## config.mk

```make
export PLATFORM = ihp-sg13g2
export DESIGN_NAME = hh_spike_detector
export DESIGN_NICKNAME = d
export VERILOG_FILES = /design/src/rtl/hh_spike_detector.sv
export SDC_FILE = /design/constraint.sdc
export NUM_CORES = 1
export LEC_CHECK = 0
export BUFFER_PORTS_ARGS = -buffer_cell sg13g2_buf_4
export CAP_MARGIN = 20
export CORE_MARGIN = 30
export CORE_UTILIZATION = 54
export CTS_CLUSTER_DIAMETER = 30
export DETAILED_ROUTE_END_ITERATION = 10
export PLACE_DENSITY = 0.78
export SLEW_MARGIN = 20
export SYNTH_ARGS = -nofsm -noshare
export SYNTH_HDL_FRONTEND = slang
export SYNTH_SLANG_ARGS = --single-unit
```

## constraint.sdc

```tcl
create_clock -name clk -period 1.7 [get_ports clk]
set_input_delay 0.17 -clock clk [delete_from_list [all_inputs] [get_ports clk]]
set_output_delay 0.17 -clock clk [all_outputs]
set_load 0.02 [all_outputs]
```

## src/rtl/hh_spike_detector.sv

```systemverilog
`default_nettype none
// ============================================================================
// Module      : hh_spike_detector
// Description : Action-potential detector for the HH neuron core. Registers
//               the membrane voltage, applies hysteresis thresholds and a
//               refractory window, and reports spike pulse, spike count,
//               inter-spike interval and peak voltage of the last spike.
// Revision    : 1.0 - initial release
// ============================================================================
module hh_spike_detector #(
  parameter logic signed [13:0] THRESH_HI      = 14'sd2048,
  parameter logic signed [13:0] THRESH_LO      = 14'sd1536,
  parameter int unsigned        REFRACT_CYCLES = 16,
  parameter int unsigned        ISI_W          = 16,
  parameter int unsigned        CNT_W          = 8
) (
  input  logic                    clk,
  input  logic                    rst_n,
  input  logic signed [13:0]      v_in,
  input  logic                    clr,
  output logic                    spike,
  output logic [CNT_W-1:0]        spike_count,
  output logic [ISI_W-1:0]        isi,
  output logic                    isi_valid,
  output logic signed [13:0]      peak_v,
  output logic [1:0]              state
);

  localparam int RC_W = (REFRACT_CYCLES < 2) ? 1 : $clog2(REFRACT_CYCLES + 1);
  localparam logic [RC_W-1:0] RC_LOAD = RC_W'(REFRACT_CYCLES);

  typedef enum logic [1:0] {
    ST_ARM     = 2'd0,
    ST_BELOW   = 2'd1,
    ST_ABOVE   = 2'd2,
    ST_REFRACT = 2'd3
  } state_t;

  state_t                 state_q, state_d;
  logic signed [13:0]     v_reg_q, v_reg_d;
  logic                   v_valid_q, v_valid_d;
  logic                   spike_q, spike_d;
  logic [CNT_W-1:0]       count_q, count_d;
  logic [ISI_W-1:0]       isi_q, isi_d;
  logic                   isi_valid_q, isi_valid_d;
  logic [ISI_W-1:0]       isi_cnt_q, isi_cnt_d;
  logic                   have_prior_q, have_prior_d;
  logic signed [13:0]     peak_trk_q, peak_trk_d;
  logic signed [13:0]     peak_v_q, peak_v_d;
  logic [RC_W-1:0]        rcnt_q, rcnt_d;
  logic                   spike_event;

  // Next-state, spike detection, ISI/count bookkeeping and peak tracking
  always_comb begin
    state_d      = state_q;
    v_reg_d      = v_in;
    // v_reg holds the reset value (0) until the first real sample lands; ARM
    // must not treat that reset value as a below-threshold reading, or a
    // neuron released from reset while depolarised would fire falsely.
    v_valid_d    = 1'b1;
    spike_d      = 1'b0;
    count_d      = count_q;
    isi_d        = isi_q;
    isi_valid_d  = isi_valid_q;
    isi_cnt_d    = isi_cnt_q;
    have_prior_d = have_prior_q;
    peak_trk_d   = peak_trk_q;
    peak_v_d     = peak_v_q;
    rcnt_d       = rcnt_q;

    spike_event = (state_q == ST_BELOW) && (v_reg_q >= THRESH_HI);

    case (state_q)
      ST_ARM: begin
        if (v_valid_q && (v_reg_q < THRESH_LO)) begin
          state_d = ST_BELOW;
        end
      end
      ST_BELOW: begin
        if (spike_event) begin
          state_d    = ST_ABOVE;
          peak_trk_d = v_reg_q;
        end
      end
      ST_ABOVE: begin
        if (v_reg_q > peak_trk_q) begin
          peak_trk_d = v_reg_q;
        end
        if (v_reg_q < THRESH_LO) begin
          // A value below THRESH_LO can never exceed the tracked peak.
          peak_v_d = peak_trk_q;
          rcnt_d   = RC_LOAD;
          state_d  = (REFRACT_CYCLES == 0) ? ST_BELOW : ST_REFRACT;
        end
      end
      default: begin // ST_REFRACT
        rcnt_d = rcnt_q - RC_W'(1);
        if (rcnt_q <= RC_W'(1)) begin
          state_d = ST_BELOW;
        end
      end
    endcase

    // Free-running interval counter restarted by every spike event
    if (spike_event) begin
      isi_cnt_d = ISI_W'(1);
    end else if (isi_cnt_q != {ISI_W{1'b1}}) begin
      isi_cnt_d = isi_cnt_q + ISI_W'(1);
    end

    if (spike_event) begin
      spike_d      = 1'b1;
      count_d      = count_q + CNT_W'(1);
      have_prior_d = 1'b1;
      if (have_prior_q && !clr) begin
        isi_d       = isi_cnt_q;
        isi_valid_d = 1'b1;
      end
    end

    // clr forgets spike history; a coincident event becomes the first spike
    if (clr) begin
      count_d      = spike_event ? CNT_W'(1) : '0;
      isi_valid_d  = 1'b0;
      have_prior_d = spike_event;
    end
  end

  // State and datapath registers with synchronous active-low reset
  always_ff @(posedge clk) begin
    if (!rst_n) begin
      state_q      <= ST_ARM;
      v_reg_q      <= '0;
      v_valid_q    <= 1'b0;
      spike_q      <= 1'b0;
      count_q      <= '0;
      isi_q        <= '0;
      isi_valid_q  <= 1'b0;
      isi_cnt_q    <= '0;
      have_prior_q <= 1'b0;
      peak_trk_q   <= '0;
      peak_v_q     <= '0;
      rcnt_q       <= '0;
    end else begin
      state_q      <= state_d;
      v_reg_q      <= v_reg_d;
      v_valid_q    <= v_valid_d;
      spike_q      <= spike_d;
      count_q      <= count_d;
      isi_q        <= isi_d;
      isi_valid_q  <= isi_valid_d;
      isi_cnt_q    <= isi_cnt_d;
      have_prior_q <= have_prior_d;
      peak_trk_q   <= peak_trk_d;
      peak_v_q     <= peak_v_d;
      rcnt_q       <= rcnt_d;
    end
  end

  assign spike       = spike_q;
  assign spike_count = count_q;
  assign isi         = isi_q;
  assign isi_valid   = isi_valid_q;
  assign peak_v      = peak_v_q;
  assign state       = state_q;

endmodule
`default_nettype wire

```

## ihp-sg13g2_excerpts/config.mk

```make
# Excerpt of ihp-sg13g2/config.mk
# A value set with ?= is a default, which the design's own settings replace.
export DONT_USE_CELLS += \
sg13g2_lgcp_1 \
sg13g2_sighold \
sg13g2_slgcp_1 \
sg13g2_dfrbp_2
export IO_PLACER_V ?= Metal2
export IO_PLACER_H ?= Metal3
export MIN_ROUTING_LAYER    ?= Metal2
export MAX_ROUTING_LAYER    ?= Metal5
```

## ihp-sg13g2_excerpts/tech.lef

```lef
# Excerpt of ihp-sg13g2/lef/sg13g2_tech.lef
LAYER Metal2
  TYPE ROUTING ;
  DIRECTION VERTICAL ;
  PITCH 0.48 ;
  WIDTH 0.20 ;
END Metal2
LAYER Metal3
  TYPE ROUTING ;
  DIRECTION HORIZONTAL ;
  PITCH 0.42 ;
  WIDTH 0.20 ;
END Metal3
LAYER Metal4
  TYPE ROUTING ;
  DIRECTION VERTICAL ;
  PITCH 0.48 ;
  WIDTH 0.20 ;
END Metal4
LAYER Metal5
  TYPE ROUTING ;
  DIRECTION HORIZONTAL ;
  PITCH 0.42 ;
  WIDTH 0.20 ;
END Metal5
# Excerpt of ihp-sg13g2/lef/sg13g2_stdcell.lef
SITE CoreSite
  CLASS CORE ;
  SIZE 0.48 BY 3.78 ;
END CoreSite
```

## ihp-sg13g2_excerpts/setRC.tcl

```tcl
# Excerpt of ihp-sg13g2/setRC.tcl
# Resistance in kohm and capacitance in pF, per um of wire. Final timing uses extracted values instead.
set_layer_rc -layer Metal2 -resistance 2.53519E-03 -capacitance 1.69121E-04
set_layer_rc -layer Metal3 -resistance 1.54329E-03 -capacitance 1.82832E-04
set_layer_rc -layer Metal4 -resistance 6.31424E-04 -capacitance 1.66454E-04
set_layer_rc -layer Metal5 -resistance 6.84051E-04 -capacitance 8.57431E-05
set_wire_rc -signal -resistance 2.07259E-03 -capacitance 1.73072E-04
set_wire_rc -clock -resistance 2.48603E-03 -capacitance 1.44812E-04
```

## ihp-sg13g2_excerpts/cells.lib

```liberty
/* Excerpt of the cell library that the flow read, with its values unchanged. Cells: for some kinds
   of gate, the type with the most total area after synthesis of run 1. It also covers part of the
   worst setup path after layout of run 1. Some of that path's arcs have their delay table, with
   only the index points near the path's slews and loads. Of an arc's conditions, only those that
   set its delay on the path are kept. Further tables are examples, with their first few index
   points only. Other cells, attributes and tables are omitted. */
/* ihp-sg13g2/lib/sg13g2_stdcell_typ_1p20V_25C.lib */
library (sg13g2_stdcell_typ_1p20V_25C) {
  delay_model : table_lookup;
  capacitive_load_unit (1,pf);
  leakage_power_unit : "1pW";
  time_unit : "1ns";
  voltage_unit : "1V";
  nom_temperature : 25;
  nom_voltage : 1.2;
  operating_conditions (sg13g2_stdcell_typ_1p20V_25C) {
    process : 1;
    temperature : 25;
    voltage : 1.2;
  }
  lu_table_template (TIMING_DELAY_7x7ds1) {
    variable_1 : input_net_transition;
    variable_2 : total_output_net_capacitance;
  }
  power_lut_template (passive_POWER_7x1ds1) {
    variable_1 : input_transition_time;
  }
  cell (sg13g2_a21oi_1) {
    area : 9.072;
    cell_leakage_power : 114.477;
    pin (Y) {
      direction : "output";
      function : "!((A1*A2)+B1)";
    }
    pin (A1) {
      direction : "input";
      capacitance : 0.00301392;
    }
    pin (A2) {
      direction : "input";
      capacitance : 0.00304949;
    }
    pin (B1) {
      direction : "input";
      capacitance : 0.00287829;
    }
  }
  cell (sg13g2_a221oi_1) {
    area : 14.5152;
    pin (Y) {
      direction : "output";
      function : "!((A1*A2)+(B1*B2)+C1)";
      timing () {
        related_pin : "C1";
        timing_sense : negative_unate;
        timing_type : combinational;
        when : "(!A1 * !A2 * B1 * !B2)";
        cell_rise (TIMING_DELAY_7x7ds1) {
          index_1 ("0.0186, 0.0966, 0.174");
          index_2 ("0.001, 0.0234, 0.039");
          values ( \
            "0.0608354, 0.227885, 0.341697", \
            "0.0892334, 0.26018, 0.37449", \
            "0.109292, 0.292247, 0.406441" \
          );
        }
      }
    }
    pin (A1) {
      direction : "input";
      capacitance : 0.00296655;
    }
    pin (A2) {
      direction : "input";
      capacitance : 0.00300247;
    }
    pin (B1) {
      direction : "input";
      capacitance : 0.00292453;
    }
    pin (B2) {
      direction : "input";
      capacitance : 0.00302059;
    }
    pin (C1) {
      direction : "input";
      capacitance : 0.0028559;
    }
  }
  cell (sg13g2_and2_1) {
    area : 9.072;
    cell_leakage_power : 137.61;
    pin (X) {
      direction : "output";
      function : "(A*B)";
    }
    pin (A) {
      direction : "input";
      capacitance : 0.00254256;
    }
    pin (B) {
      direction : "input";
      capacitance : 0.00253612;
    }
  }
  cell (sg13g2_buf_4) {
    area : 14.5152;
    pin (X) {
      direction : "output";
      function : "A";
      timing () {
        related_pin : "A";
        timing_sense : positive_unate;
        timing_type : combinational;
        cell_fall (TIMING_DELAY_7x7ds1) {
          index_1 ("0.0186, 0.0966, 0.174, 0.3294");
          index_2 ("0.001, 0.0936");
          values ( \
            "0.0624446, 0.126646", \
            "0.0998451, 0.165055", \
            "0.124525, 0.191821", \
            "0.159644, 0.231784" \
          );
        }
      }
    }
    pin (A) {
      direction : "input";
      capacitance : 0.00370215;
    }
  }
  cell (sg13g2_dfrbpq_1) {
    area : 48.9888;
    cell_leakage_power : 510.516;
    pin (Q) {
      direction : "output";
      function : "IQ";
      timing () {
        related_pin : "CLK";
        timing_sense : non_unate;
        timing_type : rising_edge;
        cell_rise (TIMING_DELAY_7x7ds1) {
          index_1 ("0.0186, 0.0966");
          index_2 ("0.001, 0.0234, 0.039");
          values ( \
            "0.156312, 0.221556, 0.264872", \
            "0.193883, 0.259702, 0.303134" \
          );
        }
      }
    }
    pin (CLK) {
      direction : "input";
      capacitance : 0.00276968;
      internal_power () {
        rise_power (passive_POWER_7x1ds1) {
          index_1 ("0.0186, 0.0966, 0.174");
          values ( \
            "0.0110468, 0.0106605, 0.0106869" \
          );
        }
      }
    }
    pin (D) {
      direction : "input";
      capacitance : 0.00141962;
    }
    pin (RESET_B) {
      direction : "input";
      capacitance : 0.00508666;
    }
    ff (IQ,IQN) {
      clear : "RESET_B'";
      clocked_on : "CLK";
      next_state : "D";
    }
  }
  cell (sg13g2_mux2_1) {
    area : 18.144;
    pin (X) {
      direction : "output";
      function : "(!S*A0)+(S*A1)";
      timing () {
        related_pin : "S";
        timing_sense : negative_unate;
        timing_type : combinational;
        when : "(A0 * !A1)";
        cell_rise (TIMING_DELAY_7x7ds1) {
          index_1 ("0.0186, 0.0966, 0.174");
          index_2 ("0.001, 0.0234");
          values ( \
            "0.115562, 0.184804", \
            "0.148863, 0.218209", \
            "0.169573, 0.238893" \
          );
        }
      }
    }
    pin (A0) {
      direction : "input";
      capacitance : 0.00278055;
    }
    pin (A1) {
      direction : "input";
      capacitance : 0.00288461;
    }
    pin (S) {
      direction : "input";
      capacitance : 0.00505031;
    }
  }
  cell (sg13g2_nand2_1) {
    area : 7.2576;
    cell_leakage_power : 81.2456;
    pin (Y) {
      direction : "output";
      function : "!(A*B)";
    }
    pin (A) {
      direction : "input";
      capacitance : 0.00288593;
    }
    pin (B) {
      direction : "input";
      capacitance : 0.00297812;
    }
  }
  cell (sg13g2_nand4_1) {
    area : 10.8864;
    pin (Y) {
      direction : "output";
      function : "!(A*B*C*D)";
      timing () {
        related_pin : "D";
        timing_sense : negative_unate;
        timing_type : combinational;
        cell_fall (TIMING_DELAY_7x7ds1) {
          index_1 ("0.0186, 0.0966, 0.174");
          index_2 ("0.001, 0.0234");
          values ( \
            "0.0829563, 0.26089", \
            "0.108794, 0.289985", \
            "0.1265, 0.313436" \
          );
        }
      }
    }
    pin (A) {
      direction : "input";
      capacitance : 0.00287103;
    }
    pin (B) {
      direction : "input";
      capacitance : 0.00301034;
    }
    pin (C) {
      direction : "input";
      capacitance : 0.00302907;
    }
    pin (D) {
      direction : "input";
      capacitance : 0.00299934;
    }
  }
  cell (sg13g2_nor2_1) {
    area : 7.2576;
    cell_leakage_power : 82.9235;
    pin (Y) {
      direction : "output";
      function : "!(A+B)";
    }
    pin (A) {
      direction : "input";
      capacitance : 0.00304068;
    }
    pin (B) {
      direction : "input";
      capacitance : 0.00291906;
    }
  }
  cell (sg13g2_xnor2_1) {
    area : 14.5152;
    pin (Y) {
      direction : "output";
      function : "!(A^B)";
      timing () {
        related_pin : "A";
        timing_sense : positive_unate;
        timing_type : combinational;
        when : "B";
        cell_rise (TIMING_DELAY_7x7ds1) {
          index_1 ("0.0186, 0.0966");
          index_2 ("0.001, 0.0234, 0.039");
          values ( \
            "0.0729248, 0.140903, 0.184162", \
            "0.10391, 0.172873, 0.216345" \
          );
        }
      }
    }
    pin (A) {
      direction : "input";
      capacitance : 0.00562179;
    }
    pin (B) {
      direction : "input";
      capacitance : 0.00508831;
    }
  }
}
```

; The excerpt's cells in the synthesized netlist of run 1
[synth_cells_by_type]
columns = cell, n, total_area_um2
row1 = dfrbpq_1, 93, 4556.0
row2 = nand2_1, 63, 457.2
row3 = a21oi_1, 45, 408.2
row4 = nor2_1, 43, 312.1
row5 = and2_1, 34, 308.4
row6 = mux2_1, 11, 199.6
row7 = xnor2_1, 11, 159.7
row8 = nand4_1, 8, 87.1
row9 = a221oi_1, 3, 43.5
row10 = types not in the excerpt (18), 132, 1309.8
row11 = total, 443, 7841.7

; Worst setup path after layout of run 1, arc by arc
; Loads are pin plus wire capacitance. Wire resistance can move a delay away from a plain table lookup.
[layout_path_start]
path_type = flip-flop to flip-flop
launch_clock_arrival_ns = 0.3313
[layout_path_arcs]
columns = cell, arc, edges, wire_delay_in_ns, input_transition_ns, fanout, load_pF, arc_delay_ns, t_out_ns
row1 = dfrbpq_1, CLK->Q, rise->rise, 0.0000, 0.0326, 3, 0.0194, 0.2166, 0.5479
row2 = xnor2_1, A->Y, rise->rise, 0.0002, 0.0863, 1, 0.0045, 0.1105, 0.6586
row3 = nand4_1, D->Y, rise->fall, 0.0001, 0.0744, 1, 0.0048, 0.1320, 0.7907
row4 = a221oi_1, C1->Y, fall->rise, 0.0000, 0.0937, 3, 0.0138, 0.1858, 0.9766
row5 = nand4_1, A->Y, rise->fall, 0.0002, 0.2316, 1, 0.0038, 0.1380, 1.1148
row6 = a221oi_1, A2->Y, fall->rise, 0.0000, 0.1100, 2, 0.0125, 0.2558, 1.3706
row7 = nor2_2, A->Y, rise->fall, 0.0001, 0.2189, 7, 0.0408, 0.1641, 1.5348
row8 = buf_4, A->X, fall->fall, 0.0003, 0.1114, 7, 0.0438, 0.1346, 1.6696
row9 = mux2_1, S->X, fall->rise, 0.0005, 0.0489, 1, 0.0062, 0.1445, 1.8146
[layout_path_end]
arrival_ns = 1.8147
required_time_ns = 1.9173
slack_ns = 0.1026

==> impl_metrics.json, run 1 <==
{
  "overflow": 0,
  "tightestPinTransition_ps": 323.2,
  "drc": 0,
  "vdd_drop_max_v": 0.01451,
  "cpPeakStageDelay_ps": 260,
  "die_y_um": 180.5,
  "syn_to_final_growth_pct": 28.32,
  "rsz0062_at_grt": "no",
  "fin_skew_ps": 4.946,
  "cp_slowest_cell": "a221oi_1",
  "grt_pass1_wl_um": 21900,
  "fmax_mhz": 626.0,
  "num_tap_cells": 0,
  "dr.first_iter.drc_count": 145,
  "cts_tree": "built",
  "relSlewSlack": 0.8711,
  "final_area_mm2": 0.01006,
  "period_minus_slack_ps": 1597,
  "synth-seq-cells": 93,
  "routed_via_density": 5.317,
  "status": "finished with violations",
  "drt_first_pass_iters": 4,
  "die_w_um": 180.5,
  "final_nets": 653,
  "grt_max_degree": 17,
  "antenna_found_initial": 0,
  "portBuffers": 58,
  "drive_above_1_share": 0.1303,
  "final_cell_mix": "dfrbpq_1 (93), tiehi (93), nand2_1 (63), buf_4 (60), a21oi_1 (45)",
  "place_area_mm2": 0.009409,
  "fin_crit_sh": 0.9397,
  "synth_area_leaders": "dfrbpq_1 (58%), nand2_1 (5.8%), a21oi_1 (5.2%)",
  "syn_area_mm2": 0.007842,
  "yosysWarnings": 1,
  "dieArea_mm2": 0.03258,
  "violations": "fanout limit",
  "cellPowerDensity_mw_per_mm2": 448.4,
  "diodes": 0,
  "clk_pin_slew_ps": 40,
  "worstSkewPairLatency_ps": 340,
  "postRouteAntennaNets": 0,
  "vias": 3387,
  "cp_max_fo": 7,
  "place.gp.congestion": 0.5104,
  "drt_wl_total_um": 13800,
  "worstPathRequired_ps": 1920,
  "cts_root_buf": "buf_4",
  "seq_area_frac_synth": 0.5810,
  "clkSinkCount": 93,
  "grt_pass1_vias": 3510,
  "setup_violations": 0,
  "critical_path.cell_chain": "xnor2_1, nand4_1, a221oi_1, nand4_1, a221oi_1, nor2_2, buf_4, mux2_1",
  "leakagePower_nw": 309.9,
  "synth_top_area_share": 0.5810,
  "drv_fanout": 1,
  "cts_buffers": 17,
  "rows": 31,
  "grt_usage": 0.05742,
  "post-cts-setup-buffers": 0,
  "routedWlPerCell_um": 21.67,
  "synth_cells": 443,
  "hp-class": "primary input to flip-flop",
  "max-cap-violations": 0,
  "fin_setup_tns_ps": 0,
  "syn_avg_cell_area_um2": 17.70,
  "synth.largest_area_cell": "dfrbpq_1",
  "cp-end-kind": "flip-flop",
  "synth_cell_types": 27,
  "core_area_mm2": 0.01406,
  "critical_path_class": "flip-flop to flip-flop",
  "hold_viol": 0,
  "htree_num_levels": 4,
  "clock_path_buffers": 2,
  "start_util": 0.5577,
  "maxSlewViolCount": 0,
  "critPathLaunchType": "flip-flop",
  "dpl.hpwl_um": 10990,
  "critPathArrivalTime_ps": 1810,
  "pin_count": 59
}
[critical path: cells and delay by family (launching register included)]
family                 cells  cell delay, ps
AO/OA/AOI/OAI              2             450
AND/OR/NAND/NOR            3             430
flip-flops                 1             220
multiplexers               1             140
buffers and inverters      1             130
XOR/XNOR                   1             110
[timing repair]
item,in CTS,in global routing
endpoints found under the hold margin,15,0
resized for setup,0,0
hold buffers,15,0
[worst paths after layout]
| kind | start | endpoint | slack [ps] | cells past startpoint |
|---|---|---|---|---|
| min reg2reg | peak_v[4] | peak_v[4] | 300 | 2 |
| max reg2reg | peak_trk_q[8] | peak_trk_q[7] | 100 | 8 |
| min | clr | spike_count[0] | 70 | 4 |
| max | peak_trk_q[8] | peak_trk_q[7] | 100 | 8 |
[layout make-up]
class	count	area, um2
Clock buffer	17	391.9
Clock inverter	3	16.33
Fill cell	647	3999
Inverter	13	70.76
Multi-Input combinational cell	317	3054
Sequential cell	93	4556
Tie cell	93	675.0
Timing Repair Buffer	101	1299
[cell families after synthesis]
| family | share of synthesized area |
|---|---|
| flops | 0.5810 |
| simple gates | 0.2168 |
| buf+inv | 0.02869 |
| mux | 0.03309 |
| compound gates | 0.09138 |
| other cells | 0.0009255 |
| xor+xnor | 0.04813 |
[metal layers]
layer / global-route usage / wire length (um)
Metal2: 0.1449 / 7734
Metal3: 0.09005 / 5807
Metal4: 0.0008013 / 261
Metal5: 0 / 0
[sequential cells by signal, indices dropped and copies added (netlist names)]
signal,cells
isi,16
isi_cnt_q,16
peak_trk_q,14
peak_v,14
v_reg_q,14
spike_count,8
rcnt_q,5
state,2
have_prior_q,1
isi_valid,1
spike,1
v_valid_q,1
[per-stage QoR]
| step | power (mW) | setup WS, ps | hold WS [ps] | utilization | std cells |
|---|---|---|---|---|---|
| after floorplan | 3.218 | 342.7 | 202.2 | - | 535 |
| after global placement | 3.279 | 230.3 | 285.6 | 0.6692 | 602 |
| after detailed placement | 3.286 | 138.6 | 286.6 | 0.6692 | 602 |
| after CTS | 4.539 | 121.9 | 61.22 | 0.7156 | 637 |
| after global routing | 4.633 | 1.925 | 66.25 | 0.7156 | 637 |
| final | 4.512 | 102.6 | 71.17 | 0.7156 | 637 |
[report_power, final]
group	internal, mW	switching [mW]
clock	0.714	0.515
combinational	0.116	0.129
sequential	3.01	0.0268
total	3.84	0.670
[synthesized netlist by cell type (all sizes together)]
| library cell | number |
|---|---|
| a21o | 1 |
| a21oi | 45 |
| a221oi | 3 |
| a22oi | 4 |
| and2 | 34 |
| and4 | 3 |
| buf | 19 |
| dfrbpq | 93 |
| inv | 13 |
| mux2 | 14 |
| nand2 | 63 |
| nand2b | 12 |
| nand3 | 9 |
| nand4 | 8 |
| nor2 | 44 |
| nor2b | 17 |
| nor3 | 5 |
| nor4 | 5 |
| o21ai | 23 |
| or4 | 1 |
| tiehi | 1 |
| xnor2 | 11 |
| xor2 | 15 |
(Power assumes the default switching activity.)
==> run 2: changes to the inputs <==
Settings changed: PLACE_DENSITY 0.78 to default, PLACE_DENSITY_LB_ADDON from default to 0.1.
==> run 2 against run 1 <==
Net effect: the run still ends with fanout limit unresolved; combinational power about the same; highest routed layer unchanged; hold slack improved by 8.2 ps; clock skew about the same; setup slack improved by 70 ps; routed wire length decreased by 0.41%; total power about the same; cell area increased by 0.49%.
==> impl_metrics.json, run 2 (synthesized netlist as in run 1, its figures left out) <==
{
  "status": "finished with violations",
  "violations": "fanout limit",
  "fin_crit_sh": 0.8985,
  "drt_wl_total_um": 13750,
  "diodes": 0,
  "antenna_found_initial": 0,
  "grt_pass1_wl_um": 21920,
  "cts_buffers": 17,
  "cp_max_fo": 4,
  "vias": 3352,
  "hp-class": "primary input to flip-flop",
  "htree_num_levels": 4,
  "hold_viol": 0,
  "final_cell_mix": "dfrbpq_1 (93), tiehi (93), nand2_1 (63), buf_4 (59), a21oi_1 (45)",
  "multi_input_comb_area_mm2": 0.003054,
  "fmax_mhz": 654.7,
  "grt_max_degree": 17,
  "routed_via_density": 5.205,
  "drive_above_1_share": 0.1320,
  "die_w_um": 180.5,
  "grt_pass1_vias": 3445,
  "cpPeakStageDelay_ps": 250,
  "leakagePower_nw": 307.9,
  "dr_wl_metal4_um": 167,
  "syn_to_final_growth_pct": 28.95,
  "cp-end-kind": "flip-flop",
  "routedWlPerCell_um": 21.35,
  "dr.first_iter.drc_count": 134,
  "worstPathRequired_ps": 1920,
  "rsz0062_at_grt": "no",
  "critPathArrivalTime_ps": 1740,
  "core_area_mm2": 0.01406,
  "num_tap_cells": 0,
  "pin_count": 59,
  "start_util": 0.5577,
  "critPathLaunchType": "flip-flop",
  "metal3_length_um": 6027,
  "portBuffers": 58,
  "vdd_drop_max_v": 0.007778,
  "final_nets": 660,
  "max-cap-violations": 0,
  "relSlewSlack": 0.8799,
  "regArea_mm2": 0.004556,
  "rows": 31,
  "die_y_um": 180.5,
  "n_fill_cell": 644,
  "worst_slack_ps": 172.6,
  "cp_slowest_cell": "a221oi_1",
  "fin_skew_ps": 4.639,
  "tightestPinTransition_ps": 301.2,
  "grt_usage": 0.05704,
  "clk_pin_slew_ps": 30,
  "cellPowerDensity_mw_per_mm2": 446.4,
  "drv_fanout": 1,
  "setup_violations": 0,
  "wl_metal2_um": 7552,
  "dieArea_mm2": 0.03258,
  "clock_path_buffers": 2,
  "hold_start": "clr",
  "cts_root_buf": "buf_4",
  "overflow": 0,
  "critical_path_class": "flip-flop to flip-flop",
  "drt_first_pass_iters": 4,
  "drc": 0,
  "crit_start": "v_reg_q[8]",
  "cts_tree": "built",
  "clkSinkCount": 93,
  "place.gp.congestion": 0.5122,
  "pre_cts_ws_ps": 111.0,
  "critical_path.cell_chain": "xnor2_1, nand4_1, a221oi_1, nand4_1, a221oi_1, nor2_2, buf_1, mux2_2",
  "fin_setup_tns_ps": 0,
  "maxSlewViolCount": 0,
  "timing.rr.start": "v_reg_q[8]",
  "postRouteAntennaNets": 0,
  "post_cts_resized": 0,
  "worstSkewPairLatency_ps": 340,
  "dpl.hpwl_um": 10880,
  "period_minus_slack_ps": 1527
}
==> run 2: layout make-up <==
class                      instances  share of cell area
clock inverter                     3            0.001615
multi-input combinational        317              0.3020
inverter                          13            0.006998
sequential                        93              0.4506
clock buffer                      17             0.03876
tie                               93             0.06675
timing repair buffer             108              0.1333
==> run 2: power breakdown <==
group | internal, mW | switching (mW) | total [mW]
Sequential | 3.01 | 0.0272 | 3.04
Combinational | 0.117 | 0.129 | 0.246
Clock | 0.715 | 0.515 | 1.23
Total | 3.84 | 0.671 | 4.51
==> run 2: worst max-delay path: cells and delay by family, from the launching register on <==
kind / cells / cell delay [ps]
DFF: 1 / 220
xor gates and xnor gates: 1 / 110
muxes: 1 / 160
and+or+nand+nor: 3 / 360
buffers and inverters: 1 / 130
AOI/OAI and AO/OA: 2 / 420
==> run 2: routing by layer <==
layer   share of wire  track usage  vias up
Metal3           0.44      0.09203       29
Metal5              0            0        -
Metal4          0.012            0        0
Metal1              -            -     1866
Metal2           0.55       0.1414     1457
==> run 2: path summary, 6_finish.rpt <==
path / to / slack [ps] / cells past startpoint
max: peak_trk_q[0] / 170 / 8
min: spike_count[0] / 80 / 4
max reg2reg: peak_trk_q[0] / 170 / 8
min reg2reg: peak_v[7] / 300 / 2
==> run 2: metrics by stage <==
step	area, um2	std cells	total power [mW]	hold slack, ps	util
after floorplan	8510	535	3.218	202.2	-
after global placement	9444	607	3.280	290.3	0.6716
after detailed placement	9444	607	3.288	293.4	0.6716
after CTS	10080	641	4.545	5.435	0.7169
after global routing	10110	644	4.656	60.64	0.7191
final	10110	644	4.514	79.41	0.7191
==> run 2: what timing repair did <==
action | CTS | global route
setup buffers | 0 | 2
setup endpoints to repair | 0 | 9
hold endpoints to repair | 14 | 1
hold buffers | 14 | 1
==> run 3: changes to the inputs <==
Settings changed: CORE_ASPECT_RATIO from default to 0.5, CORE_UTILIZATION 54 to 45, CTS_BUF_LIST from default to sg13g2_buf_8.
==> run 3 against run 2 <==
Net effect: the flow still finishes with violations (fanout limit); hold slack improved by 8.1 ps; cell area fell by 2.8%; core utilization down 14 points; sequential power is essentially flat; critical path depth unchanged; maximum frequency shrank 0.60%; largest cell class unchanged.
==> impl_metrics.json, run 3 (synthesized netlist as in run 1, its figures left out) <==
{
  "status": "finished with violations",
  "violations": "fanout limit",
  "routedWlPerCell_um": 20.73,
  "drv_fanout": 1,
  "cts_tree": "built",
  "hp-class": "primary input to flip-flop",
  "clkSinkCount": 93,
  "overflow": 0,
  "fin_setup_tns_ps": 0,
  "vias": 3137,
  "multi_input_comb_area_mm2": 0.003054,
  "final_nets": 638,
  "critical_path.cell_chain": "xnor2_1, nand4_1, a221oi_1, nand4_1, a221oi_1, nor2_2, buf_4, mux2_1",
  "hold_path_depth": 2,
  "ctsHoldBuffers": 0,
  "maxSlewViolCount": 0,
  "rows": 24,
  "grt_usage": 0.04694,
  "clk_pin_slew_ps": 30,
  "post_cts_resized": 0,
  "crit_start": "v_reg_q[8]",
  "grt_pass1_vias": 3279,
  "cp-end-kind": "flip-flop",
  "diodes": 0,
  "total_power_mw": 4.532,
  "drt_first_pass_iters": 4,
  "die_w_um": 246.7,
  "cellPowerDensity_mw_per_mm2": 461.0,
  "htree_num_levels": 4,
  "regArea_mm2": 0.004556,
  "cpPeakStageDelay_ps": 240,
  "drt_wl_total_um": 12900,
  "drc": 0,
  "final_cell_mix": "dfrbpq_1 (93), tiehi (93), nand2_1 (63), buf_4 (59), a21oi_1 (45)",
  "portBuffers": 58,
  "dr.first_iter.drc_count": 124,
  "final_util": 0.5818,
  "place.gp.congestion": 0.4871,
  "antenna_found_initial": 0,
  "rsz0062_at_grt": "no",
  "period_minus_slack_ps": 1537,
  "grt_util_metal2": 0.1171,
  "num_tap_cells": 0,
  "syn_to_final_growth_pct": 25.36,
  "relSlewSlack": 0.8901,
  "critPathLaunchType": "flip-flop",
  "routed_via_density": 5.043,
  "core_area_mm2": 0.01690,
  "worstPathRequired_ps": 1810,
  "hold_viol": 0,
  "cp_max_fo": 8,
  "die_y_um": 153.3,
  "clock_path_buffers": 2,
  "place_area_mm2": 0.009413,
  "critical_path_class": "flip-flop to flip-flop",
  "fmax_mhz": 650.8,
  "leakagePower_nw": 487.2,
  "dieArea_mm2": 0.03783,
  "post-cts-setup-buffers": 0,
  "fin_crit_sh": 0.9039,
  "n_fill_cell": 945,
  "max-cap-violations": 0,
  "drive_above_1_share": 0.1367,
  "grt_max_degree": 17,
  "fin_skew_ps": 3.842,
  "postRouteAntennaNets": 0,
  "grt-busiest-layer": "Metal2",
  "tightestPinTransition_ps": 275.7,
  "critPathArrivalTime_ps": 1650,
  "vdd_drop_max_v": 0.009543,
  "metal4_usage": 0,
  "cts_root_buf": "buf_8",
  "dpl.hpwl_um": 10140,
  "setup_violations": 0,
  "cp_slowest_cell": "a221oi_1",
  "cts_buffers": 17,
  "start_util": 0.4641,
  "worstSkewPairLatency_ps": 230,
  "timing.rr.start": "v_reg_q[8]",
  "hold_start": "v_in[4]",
  "grt_use_metal3": 0.07518,
  "grt_pass1_wl_um": 20700,
  "final_area_mm2": 0.009830,
  "pin_count": 59,
  "reg2regPathDepth": 8
}
[run 3: power by group]
part           switching (mW)  internal (mW)
combinational           0.121         0.0976
sequential             0.0256           3.01
clock                   0.539          0.733
total                   0.687           3.84
[run 3: path summary, 6_finish.rpt]
path                         end  slack, ps
setup / recovery  peak_trk_q[10]        160
hold / removal        v_reg_q[4]         90
setup reg to reg  peak_trk_q[10]        160
hold reg to reg        peak_v[9]        300
[run 3: critical path, delay by kind of cell (launching register included)]
kind                   cells  cell delay [ps]
AO/OA/AOI/OAI              2              420
multiplexers               1              140
AND/OR/NAND/NOR            3              400
buffers and inverters      1              140
XOR/XNOR                   1              100
flip-flops                 1              220
[run 3: layout make-up]
class	instances	area share
Timing Repair Buffer	86	0.1076
Clock buffer	17	0.04079
Inverter	13	0.007198
Clock inverter	3	0.001661
Multi-Input combinational cell	317	0.3106
Tie cell	93	0.06866
Sequential cell	93	0.4635
[run 3: stage by stage]
stage	instances	setup WS, ps	hold slack (ps)
2_1_floorplan	535	342.7	202.2
3_3_place_gp	602	240.3	288.9
3_5_place_dp	602	170.1	294.4
4_1_cts	622	158.1	70.08
5_1_grt	622	67.19	60.64
6_report	622	163.3	87.52
[run 3: layer usage]
metal | vias up | wire [um]
Metal5 | - | 0
Metal2 | 1317 | 7378
Metal3 | 10 | 5490
Metal1 | 1810 | -
Metal4 | 0 | 28
